--- src/rtl/cdb_arbiter.sv ---
// Common data bus arbiter: round-robin selection among functional units with a
// same-cycle ack and a registered broadcast of the winning result.
package cdb_pkg;
    typedef struct packed {
        logic [31:0] pd_v;
        logic [5:0]  pd;
        logic [4:0]  rob_num;
    } fu_cdb_data_t;
endpackage

module cdb_arbiter
    import cdb_pkg::*;
#(
    parameter int NUM_FU = 4,
    parameter int IDX_W  = $clog2(NUM_FU)
) (
    input  logic              clk,
    input  logic              rst,
    input  logic              branch_mispredict,
    input  logic [NUM_FU-1:0] fu_done,
    input  fu_cdb_data_t      fu_data [NUM_FU],
    output logic [NUM_FU-1:0] cdb_ack,
    output logic              cdb_valid,
    output fu_cdb_data_t      cdb_data,
    output logic [IDX_W-1:0]  cdb_src
);

    logic [IDX_W-1:0]  rr_ptr_reg;
    logic [IDX_W-1:0]  rr_ptr_next;
    logic [IDX_W-1:0]  winner;
    logic [NUM_FU-1:0] grant;
    logic              found;

    // Scan from rr_ptr upward with wrap; the first requester encountered wins.
    always_comb begin : arb_search
        int idx;
        idx    = 0;
        grant  = '0;
        winner = '0;
        found  = 1'b0;
        for (int k = 0; k < NUM_FU; k++) begin
            idx = int'(rr_ptr_reg) + k;
            if (idx >= NUM_FU) begin
                idx = idx - NUM_FU;
            end
            if (!found && fu_done[idx]) begin
                found      = 1'b1;
                winner     = IDX_W'(idx);
                grant[idx] = 1'b1;
            end
        end
    end

    assign rr_ptr_next = (winner == IDX_W'(NUM_FU - 1)) ? '0 : winner + 1'b1;

    // A flush or reset suppresses the ack so no squashed result is consumed.
    generate
        for (genvar gi = 0; gi < NUM_FU; gi++) begin : g_ack
            assign cdb_ack[gi] = grant[gi] & ~rst & ~branch_mispredict;
        end
    endgenerate

    always_ff @(posedge clk) begin
        if (rst) begin
            cdb_valid  <= 1'b0;
            cdb_data   <= '0;
            cdb_src    <= '0;
            rr_ptr_reg <= '0;
        end else if (branch_mispredict) begin
            cdb_valid <= 1'b0;
        end else begin
            cdb_valid <= |cdb_ack;
            if (|cdb_ack) begin
                cdb_data   <= fu_data[winner];
                cdb_src    <= winner;
                rr_ptr_reg <= rr_ptr_next;
            end
        end
    end

endmodule

--- config.mk ---
export PLATFORM = ihp-sg13g2
export DESIGN_NAME = cdb_arbiter
export DESIGN_NICKNAME = d
export VERILOG_FILES = /design/src/rtl/cdb_arbiter.sv
export SDC_FILE = /design/constraint.sdc
export NUM_CORES = 1
export LEC_CHECK = 0
export ABC_AREA = 1
export BUFFER_PORTS_ARGS = -buffer_cell sg13g2_buf_4
export CAP_MARGIN = 20
export CORE_AREA = 35 35 216 165
export DETAILED_ROUTE_END_ITERATION = 10
export DIE_AREA = 0 0 251 200
export PLACE_DENSITY_LB_ADDON = 0.08
export SLEW_MARGIN = 20
export SYNTH_ARGS = -nofsm -noshare
export SYNTH_HDL_FRONTEND = slang
export SYNTH_SLANG_ARGS = --single-unit
export TNS_END_PERCENT = 100
--- constraint.sdc ---
create_clock -name clk -period 1.4 [get_ports clk]
set_input_delay 0.14 -clock clk [delete_from_list [all_inputs] [get_ports clk]]
set_output_delay 0.14 -clock clk [all_outputs]
set_load 0.01 [all_outputs]
==> results.md, run 1 <==
* # rows at 33
* Boundary Pins at between 200 and 250
* Die H at ~200 um
* Via count at just under 6000
* Critical path cell sequence: buf_8 -> nor2_2 -> nor2_2 -> nand2_2 -> nand2_2 -> buf_2 -> nor2_2 -> nand2b_2 -> nand2_2 -> buf_8 -> buf_16 -> buf_16 -> nand2b_1 -> nand2_1 -> nor2_1 -> nor2_1 -> nand2_1 -> nor2b_2
* Kind of critical path: reg -> reg
* Initial DRT Pass Iterations at 4
* Final GP Congestion at ~0.6
* Share of post-route cells with drive strength above 1 at 0.3993
* Drt wl/cell at between 20 and 30 um
* Initial Util at 0.3997
* Metal3 Wirelength at approximately 14000 um
* Final-report hold violation count at 0
* Syn Area/Cell at about 11 sq um
* Clk buf depth at 2
* Yosys cell types at 23
* Vias in the first global route at about 6200
* Worst setup SP type: flip-flop
* Crit path DAT at ~1.8 ns
* CTS tree: done
* Post-route setup slack at -0.3181 ns
* Crit path max fanout at 8
* Max cap viols at 0
* Slowest-stage cell, CP: dfrbpq_2
* Largest register FFs at 43
* Min Tclk post-route at around 1.7 ns
* H-Tree Level Count at 3
* Synthesis warning total at 1
* # setup viols final at 52
* Worst min path class: in -> reg
* CP Capture Type: flip-flop
* TritonCTS Buffers at 9
* Fin Clk Skew at between 0.004 and 0.005 ns
* Clock Tree Root: buf_8
* Mapped Cells at about 800
* Routed WL at between 30000 and 40000 um
* Failing checks: setup timing
* DRC errors left at 0
* Die area at roughly 50000 sq um
* Area grow syn2layout at 64.49%
* Die Wd at ~250 um
* Final ANT Viol Nets at 0
* Worst skew pair latency at 0.18 ns
* Sequential element share of the synthesized area at 0.2606
* Fmax at between 500 and 600 MHz
* DP Wirelength at about 27000 um
* Number of hold buffers added after cts at 0
* Most common cell after layout, fill and taps aside: buf_4
* Outcome: complete, but fails checks
* Port bufs at roughly 230
* Final net count at roughly 1400
* Cell Area, Synth at between 9000 and 10000 sq um
* Max-slew violation total from the final report at 0
* All-layer global routing usage at 0.08001
* Largest net degree at the start of global routing at 9
* Critical Path Max Stage Delay at 0.23 ns
* Final period util at 1.227
* Worst Path Required at approximately 1.5 ns
* WL Metal2 at 16760 um
* Final Util at 0.6575
* Worst-Margin Slew at around 0.19 ns
* Initial antenna violation count at 0
* Gr ovfl total at 0
* Via/cell ratio at between 4 and 5
* Initial DRC count at 225
* Metal4 WL at around 320 um
* Rel. slew slack at 0.9240
* Max-fanout violation count at 0
* Number of clock sinks at 48
* #FFs+latches synth at 48
* Diode count at 0
* Core ar. at ~23000 sq um
* RSZ-0062 raised after global routing: true
* Commonest cells after routing, fill and taps aside: buf_4, nand2_1, nor2_1
* First-pass GRT wire length at ~45000 um
* Tap cells at 0
* CTS clock-pin slew for the worst setup and hold paths at 0.03 ns
[routing by layer]
metal	global-route usage	part of all wire
Metal2	0.1899	0.54
Metal3	0.1349	0.45
Metal4	0.0007776	0.010
Metal5	0	0.00042
[per-stage QoR]
stage	setup WS, ns	instance area (sq um)	instances	hold slack [ns]	setup TNS, ns
finish	-0.3181	14840	1207	0.1123	-13.07
detailed placement	-0.4809	13640	1177	0.2997	-15.27
floorplan	-0.07394	9388	859	0.1927	-2.633
global route	-0.4276	14840	1207	0.1001	-19.36
global placement	-0.2771	13630	1176	0.2934	-11.02
CTS	-0.2973	14450	1206	0.1007	-13.12
[critical path: cells and delay by family (launching register included)]
kind	cells	cell delay, ns
and+or+nand+nor	13	0.89
buffers and inverters	5	0.46
DFF	1	0.23
[synthesized netlist by cell type]
master    instances  area [sq um]
inv_8             1         18.14
xnor2_1           1         14.52
buf_2            21         190.5
a21oi_2           1         14.52
nand3b_1         43         546.1
nand2_2           6         65.32
dfrbpq_1         48          2351
nor2_2           51         555.2
buf_4             8         116.1
inv_1            54         293.9
nand2b_1         44         399.2
o21ai_1           1         9.072
tiehi             1         7.258
buf_1             5         36.29
inv_2             4         29.03
nand3_1          54         489.9
nand2_1         205          1488
nor2b_1          44         399.2
nor2b_2           1         12.70
buf_8            17         401.0
a21oi_1           3         27.22
buf_16            3         136.1
nor2_1          196          1422
[worst paths after layout]
check        cells after the start                         end                  startpoint  slack, ns
max                             18   cdb_data[21]$_SDFFE_PP0P_  rr_ptr_reg[0]$_SDFFE_PP0P_      -0.32
min                              2  rr_ptr_reg[0]$_SDFFE_PP0P_                         rst       0.11
max reg2reg                     18   cdb_data[21]$_SDFFE_PP0P_  rr_ptr_reg[0]$_SDFFE_PP0P_      -0.32
min reg2reg                      2     cdb_src[1]$_SDFFE_PP0P_     cdb_src[1]$_SDFFE_PP0P_       0.30
[final cells by class]
cell class | instances | area [sq um]
Multi-Input combinational cell | 650 | 5739
Inverter | 59 | 355.6
Tie cell | 48 | 348.4
Timing Repair Buffer | 386 | 5782
Clock buffer | 16 | 263.1
Sequential cell | 48 | 2353
Fill cell | 1284 | 7731
[kinds of logic (layout without fill, tap and decap cells)]
kind of cell,Yosys count,after routing,share of synthesized area
buffers and inverters,113,461,0.1353
flip-flops,48,48,0.2606
AO/OA/AOI/OAI,5,5,0.005630
other,1,48,0.0008043
XOR/XNOR,1,1,0.001609
AND/OR/NAND/NOR,644,644,0.5960
[timing repair]
| item | in CTS | in global routing |
|---|---|---|
| endpoints found under the hold margin | 0 | 0 |
| endpoints found under the setup margin | 52 | 52 |
| setup buffers | 14 | 4 |
| gates resized for setup | 73 | 81 |
| pin swaps | 39 | 13 |
Power of run 1 is left out: the tool's default activity adds up to more than one toggle a clock period on the data nets, which glitch-free logic cannot reach.
==> run 2, diff against run 1 <==
--- a/config.mk
+++ b/config.mk
@@ -8,9 +8,9 @@
 export ABC_AREA = 1
 export BUFFER_PORTS_ARGS = -buffer_cell sg13g2_buf_4
 export CAP_MARGIN = 20
-export CORE_AREA = 35 35 216 165
+export CORE_AREA = 18 18 199 148
 export DETAILED_ROUTE_END_ITERATION = 10
-export DIE_AREA = 0 0 251 200
+export DIE_AREA = 0 0 217 166
 export PLACE_DENSITY_LB_ADDON = 0.08
 export SLEW_MARGIN = 20
 export SYNTH_ARGS = -nofsm -noshare
==> run 2 against run 1 <==
The run still ends with setup timing unresolved. Routed wire length fell by 12%. Clock skew shrank 0.00080 ns. First-iteration DRC count fell by 13%. Utilization grew 0.98 points. Design area grew 4.3%.
==> results.md, run 2 (synthesis gave the netlist of run 1 again) <==
* Outcome: complete, but fails checks
* Failing checks: setup timing
* # setup viols final at 52 (unchanged)
* Via count at 5812 (+0.41%)
* Number of hold buffers added after cts at 0 (unchanged)
* Placed inst area at 13480 sq um (-1.1%)
* Max cap viols at 0 (unchanged)
* Worst-Margin Slew at 0.1976 ns (+0.007159 ns)
* CTS tree: done
* # rows at 34 (+3.0%)
* Vias in the first global route at 6279 (+0.59%)
* Most common cell after layout, fill and taps aside: buf_4
* Worst R2R Path Depth at 17 (-1)
* Max layer used: Metal5
* Routed WL at 27130 um (-12%)
* Core ar. at 23200 sq um (+2.8%)
* Worst min path class: in -> reg
* Slowest-stage cell, CP: dfrbpq_2
* DP Wirelength at 22240 um (-16%)
* First-pass GRT wire length at 41720 um (-6.5%)
* Rel. slew slack at 0.9212 (-0.002855)
* Fmax at 592.0 MHz (+1.7%)
* DRC errors left at 0 (unchanged)
* Commonest cells after routing, fill and taps aside: buf_4, nand2_1, nor2_1
* H-Tree Level Count at 3 (unchanged)
* Largest net degree at the start of global routing at 9 (unchanged)
* Via/cell ratio at 4.741 (-1.1%)
* Critical path cell sequence: buf_8 -> nor2_2 -> nor2_1 -> nor2_2 -> buf_1 -> o21ai_1 -> buf_2 -> nand2_2 -> buf_2 -> buf_8 -> buf_16 -> nand2b_1 -> nand2_2 -> nor2_2 -> nor2_2 -> nand2_2 -> nor2b_2
* Final period util at 1.207 (-0.02058)
* Area grow syn2layout at 71.55%
* CP Buf/Inv Count at 6 (+1)
* Diode count at 0 (unchanged)
* Hold EP: rr_ptr_reg[1]$_SDFFE_PP0P_
* Worst skew pair latency at 0.18 ns (about the same)
* Post-route setup slack at -0.2893 ns (+0.02881 ns)
* Final net count at 1400 (+1.4%)
* Initial DRT Pass Iterations at 4 (unchanged)
* Initial DRC count at 195 (-13%)
* Kind of critical path: reg -> reg
* Initial Util at 0.3890 (-0.01072)
* Fin Clk Skew at 0.003975 ns (-0.0008011 ns)
* Placed cells at 1169 (-0.68%)
* Design Area, Final at 15480 sq um (+4.3%)
* TritonCTS Buffers at 9 (unchanged)
* Final GP Congestion at 0.5862 (-0.71%)
* R2R Setup Slk at -0.29 ns (+0.03 ns)
* Clk buf depth at 2 (unchanged)
* Min-Delay Startpoint: rst
* Crit path DAT at 1.75 ns (-0.02 ns)
* RSZ-0062 raised after global routing: true
* Die Wd at 217 um (-14%)
* R2r endpoint: cdb_data[21]$_SDFFE_PP0P_
* Initial antenna violation count at 0 (unchanged)
* Die area at 36020 sq um (-28%)
* Min Hold Slack at 0.09500 ns (-0.01735 ns)
* Tap cells at 0 (unchanged)
* Finished Layout Cells at 1226 (+1.6%)
* Share of post-route cells with drive strength above 1 at 0.4462 (+0.04683)
* Metal4 WL at 280 um (-14%)
* Worst setup SP type: flip-flop
* All-layer global routing usage at 0.09909 (+0.01908)
* Pre-CTS setup slack at -0.3189 ns (+0.1621 ns)
* Drt wl/cell at 22.13 um (-14%)
* RR Startpoint: rr_ptr_reg[0]$_SDFFE_PP0P_
* Cells on Worst Hold Path at 2 (unchanged)
* CTS clock-pin slew for the worst setup and hold paths at 0.03 ns (about the same)
* Critical Path Max Stage Delay at 0.23 ns (about the same)
* WL Metal2 at 13150 um (-22%)
* Boundary Pins at 229 (unchanged)
* Gr ovfl total at 0 (unchanged)
* Metal3 Wirelength at 13700 um (-0.75%)
* Largest delay share family, worst path: simple AND/OR/NAND/NOR gates
* CP most frequent cell: nor2_2
* Port bufs at 228 (unchanged)
* CP Capture Type: flip-flop
* Number of clock sinks at 48 (unchanged)
* Min Tclk post-route at 1.689 ns (-0.02881 ns)
* CP Depth at 17 (-1)
* Crit path max fanout at 7 (-1)
* Worst Path Required at 1.46 ns (about the same)
* Final-report hold violation count at 0 (unchanged)
* Clock Tree Root: buf_8
* Max-fanout violation count at 0 (unchanged)
* Final ANT Viol Nets at 0 (unchanged)
* Max-slew violation total from the final report at 0 (unchanged)
* Largest register FFs at 43 (unchanged)
* Die H at 166 um (-17%)
run 2: changes by cell type in the layout (fill, tap and decap cells not counted), moves of 2 or more:
cell,previous run,this run
nor2b_2,6,17
nor2b_1,39,28
buf_16,13,18
buf_4,240,233
buf_8,51,59
buf_2,32,30
buf_1,66,81
nand2_1,180,152
nor2_2,101,122
nor2_1,146,125
nand2_2,31,59
run 2: layout make-up:
cell class	instances	area, sq um
clock buffers	16	263.1
tie cells	48	348.4
fillers	1239	7717
repair buffers	405	6187
inverters	59	373.8
flip-flops and latches	48	2355
multi-input cells	650	5951
run 2: layer usage:
layer,up-vias,GRT usage
Metal3,63,0.1825
Metal5,-,0
Metal2,2486,0.2168
Metal4,2,0
Metal1,3261,-
run 2: worst max path at each step:
stage | startpoint | slack (ns) | endpoint
floorplan | rr_ptr_reg[1]$_SDFFE_PP0P_ | -0.07 | cdb_data[0]$_SDFFE_PP0P_
global placement | rr_ptr_reg[1]$_SDFFE_PP0P_ | -0.24 | cdb_data[18]$_SDFFE_PP0P_
detailed placement | rr_ptr_reg[0]$_SDFFE_PP0P_ | -0.32 | cdb_data[20]$_SDFFE_PP0P_
CTS | rr_ptr_reg[0]$_SDFFE_PP0P_ | -0.25 | cdb_data[21]$_SDFFE_PP0P_
global route | rr_ptr_reg[0]$_SDFFE_PP0P_ | -0.44 | cdb_data[5]$_SDFFE_PP0P_
finish | rr_ptr_reg[0]$_SDFFE_PP0P_ | -0.29 | cdb_data[21]$_SDFFE_PP0P_
run 2: metrics by stage:
stage | TNS [ns] | util
2_1_floorplan | -2.633 | -
3_3_place_gp | -9.830 | 0.5808
6_report | -12.73 | 0.6673
5_1_grt | -19.36 | 0.6673
3_5_place_dp | -11.16 | 0.5811
4_1_cts | -9.899 | 0.6404
run 2: what timing repair did:
item	4_1_cts	5_1_grt
setup buffers	37	13
setup endpoints to repair	52	52
resized for setup	137	105
pin swaps	30	27
Power of run 2 is left out for the same reason.
==> run 3, diff against run 2 <==
--- a/config.mk
+++ b/config.mk
@@ -8,10 +8,11 @@
 export ABC_AREA = 1
 export BUFFER_PORTS_ARGS = -buffer_cell sg13g2_buf_4
 export CAP_MARGIN = 20
-export CORE_AREA = 18 18 199 148
+export CORE_AREA = 18 18 185 138
 export DETAILED_ROUTE_END_ITERATION = 10
-export DIE_AREA = 0 0 217 166
+export DIE_AREA = 0 0 203 156
 export PLACE_DENSITY_LB_ADDON = 0.08
+export SKIP_LAST_GASP = 1
 export SLEW_MARGIN = 20
 export SYNTH_ARGS = -nofsm -noshare
 export SYNTH_HDL_FRONTEND = slang
==> run 3 against run 2 <==
The run still ends with setup timing unresolved. Utilization rose by 9.4 points. Sequential share of layout area rose by 0.62 points. First-iteration DRC count up 36%. Critical endpoint is now cdb_data[11]$_SDFFE_PP0P_. Final cell count decreased by 0.98%. Critical path depth grew 1. Via count increased by 0.46%. Hold slack improved by 0.011 ns. Global-route usage grew 1.2 points. Fmax decreased by 5.7%. Sequential cell count is the same. Die area down 12%.
==> results.md, run 3 (synthesis gave the netlist of run 1 again) <==
* Design Area, Final at 14860 sq um (-4.0%)
* Failing checks: setup timing
* Largest net degree at the start of global routing at 9 (unchanged)
* Rel. slew slack at 0.9163 (-0.004872)
* Worst-Margin Slew at 0.2098 ns (+0.01221 ns)
* Outcome: complete, but fails checks
* Max cap viols at 0 (unchanged)
* CP Capture Type: flip-flop
* Max-slew violation total from the final report at 0 (unchanged)
* Final-report hold violation count at 0 (unchanged)
* Fin Clk Skew at 0.002441 ns (-0.001534 ns)
* Initial antenna violation count at 0 (unchanged)
* TritonCTS Buffers at 9 (unchanged)
* Die H at 156 um (-6.0%)
* Final period util at 1.279 (+0.07231)
* Number of clock sinks at 48 (unchanged)
* Worst setup SP type: flip-flop
* Initial DRT Pass Iterations at 4 (unchanged)
* All-layer global routing usage at 0.1108 (+0.01171)
* Placed inst area at 13300 sq um (-1.4%)
* Clock Tree Root: buf_8
* Routed WL at 27650 um (+1.9%)
* Fmax at 558.5 MHz (-5.7%)
* First-pass GRT wire length at 39640 um (-5.0%)
* H-Tree Level Count at 3 (unchanged)
* CTS tree: done
* DRC errors left at 0 (unchanged)
* Final ANT Viol Nets at 0 (unchanged)
* Max-fanout violation count at 0 (unchanged)
* Boundary Pins at 229 (unchanged)
* RSZ-0062 raised after global routing: true
* Gr ovfl total at 0 (unchanged)
* Placed cells at 1163 (-0.51%)
* # rows at 31 (-8.8%)
* Worst skew pair latency at 0.18 ns (about the same)
* Commonest cells after routing, fill and taps aside: buf_4, nand2_1, nor2_2
* Kind of critical path: reg -> reg
* Tap cells at 0 (unchanged)
* DP Wirelength at 22160 um (-0.35%)
* Vias in the first global route at 6029 (-4.0%)
* Crit path max fanout at 6 (-1)
* Core ar. at 19520 sq um (-16%)
* Number of hold buffers added after cts at 0 (unchanged)
* Clk buf depth at 2 (unchanged)
* Largest register FFs at 43 (unchanged)
* Most common cell after layout, fill and taps aside: buf_4
* Via count at 5839 (+0.46%)
* Diode count at 0 (unchanged)
* Area grow syn2layout at 64.73%
* Final Util at 0.7616 (+0.09423)
* Final GP Congestion at 0.6316 (+7.7%)
* Via/cell ratio at 4.810 (+1.5%)
* Initial Util at 0.4623 (+0.07330)
* Die Wd at 203 um (-6.5%)
* CTS clock-pin slew for the worst setup and hold paths at 0.03 ns (about the same)
* Share of post-route cells with drive strength above 1 at 0.4283 (-0.01783)
* Finished Layout Cells at 1214 (-0.98%)
* Post-route setup slack at -0.3905 ns (-0.1012 ns)
* Crit path DAT at 1.84 ns (+0.09 ns)
* Initial DRC count at 265 (+36%)
* Worst min path class: in -> reg
* Final net count at 1388 (-0.86%)
* Min Tclk post-route at 1.791 ns (+0.1012 ns)
* Worst Path Required at 1.45 ns (about the same)
* Die area at 31670 sq um (-12%)
* Drt wl/cell at 22.78 um (+2.9%)
* Port bufs at 228 (unchanged)
* # setup viols final at 52 (unchanged)
run 3: cell type report:
cell class                 instances  area, sq um
multi-input combinational        650         5890
timing repair buffer             393         5657
fill                             967         4654
sequential                        48         2353
inverter                          59        352.0
tie                               48        348.4
clock buffer                      16        263.1
run 3: path summary, 6_finish.rpt:
path	startpoint	endpoint	slack [ns]	depth (start not counted)
max	rr_ptr_reg[0]$_SDFFE_PP0P_	cdb_data[11]$_SDFFE_PP0P_	-0.39	18
min	rst	rr_ptr_reg[1]$_SDFFE_PP0P_	0.11	2
min reg2reg	cdb_src[0]$_SDFFE_PP0P_	cdb_src[0]$_SDFFE_PP0P_	0.33	2
max reg2reg	rr_ptr_reg[0]$_SDFFE_PP0P_	cdb_data[11]$_SDFFE_PP0P_	-0.39	18
run 3: layer usage:
layer,vias up,share of wire,routed length [um],GRT usage
Metal4,2,0.018,487,0
Metal1,3237,-,-,-
Metal2,2511,0.48,13400,0.2410
Metal3,89,0.50,13750,0.2056
Metal5,-,0.00065,18,0
run 3: metrics by stage:
stage	TNS [ns]	setup WS, ns	hold slack (ns)
detailed placement	-13.29	-0.3225	0.2834
global route	-23.85	-0.5168	0.08335
floorplan	-2.633	-0.07394	0.1927
CTS	-11.98	-0.2732	0.08513
finish	-17.62	-0.3905	0.1057
global placement	-9.997	-0.2556	0.2820
run 3: worst max-delay path, cell delays in order (launching register included):
cell and delay (ns):
dfrbpq_2 0.20, buf_8 0.09, buf_8 0.07, xnor2_1 0.12, nand2_2 0.05, nand2_2 0.12
nor2_2 0.15, buf_1 0.12, nand2_2 0.06, nand2_2 0.05, nor2_2 0.04, nor2_2 0.07
nor2_2 0.08, buf_2 0.09, buf_8 0.09, buf_16 0.08, nand3b_1 0.04, nand2_1 0.06
nor2b_1 0.08
run 3: what timing repair did:
item                       in CTS  in global routing
gates resized for setup        33                166
hold endpoints to repair        0                  0
setup endpoints to repair      52                 52
setup buffers                  27                 13
pin swaps                       6                 37
Power of run 3 is left out for the same reason.
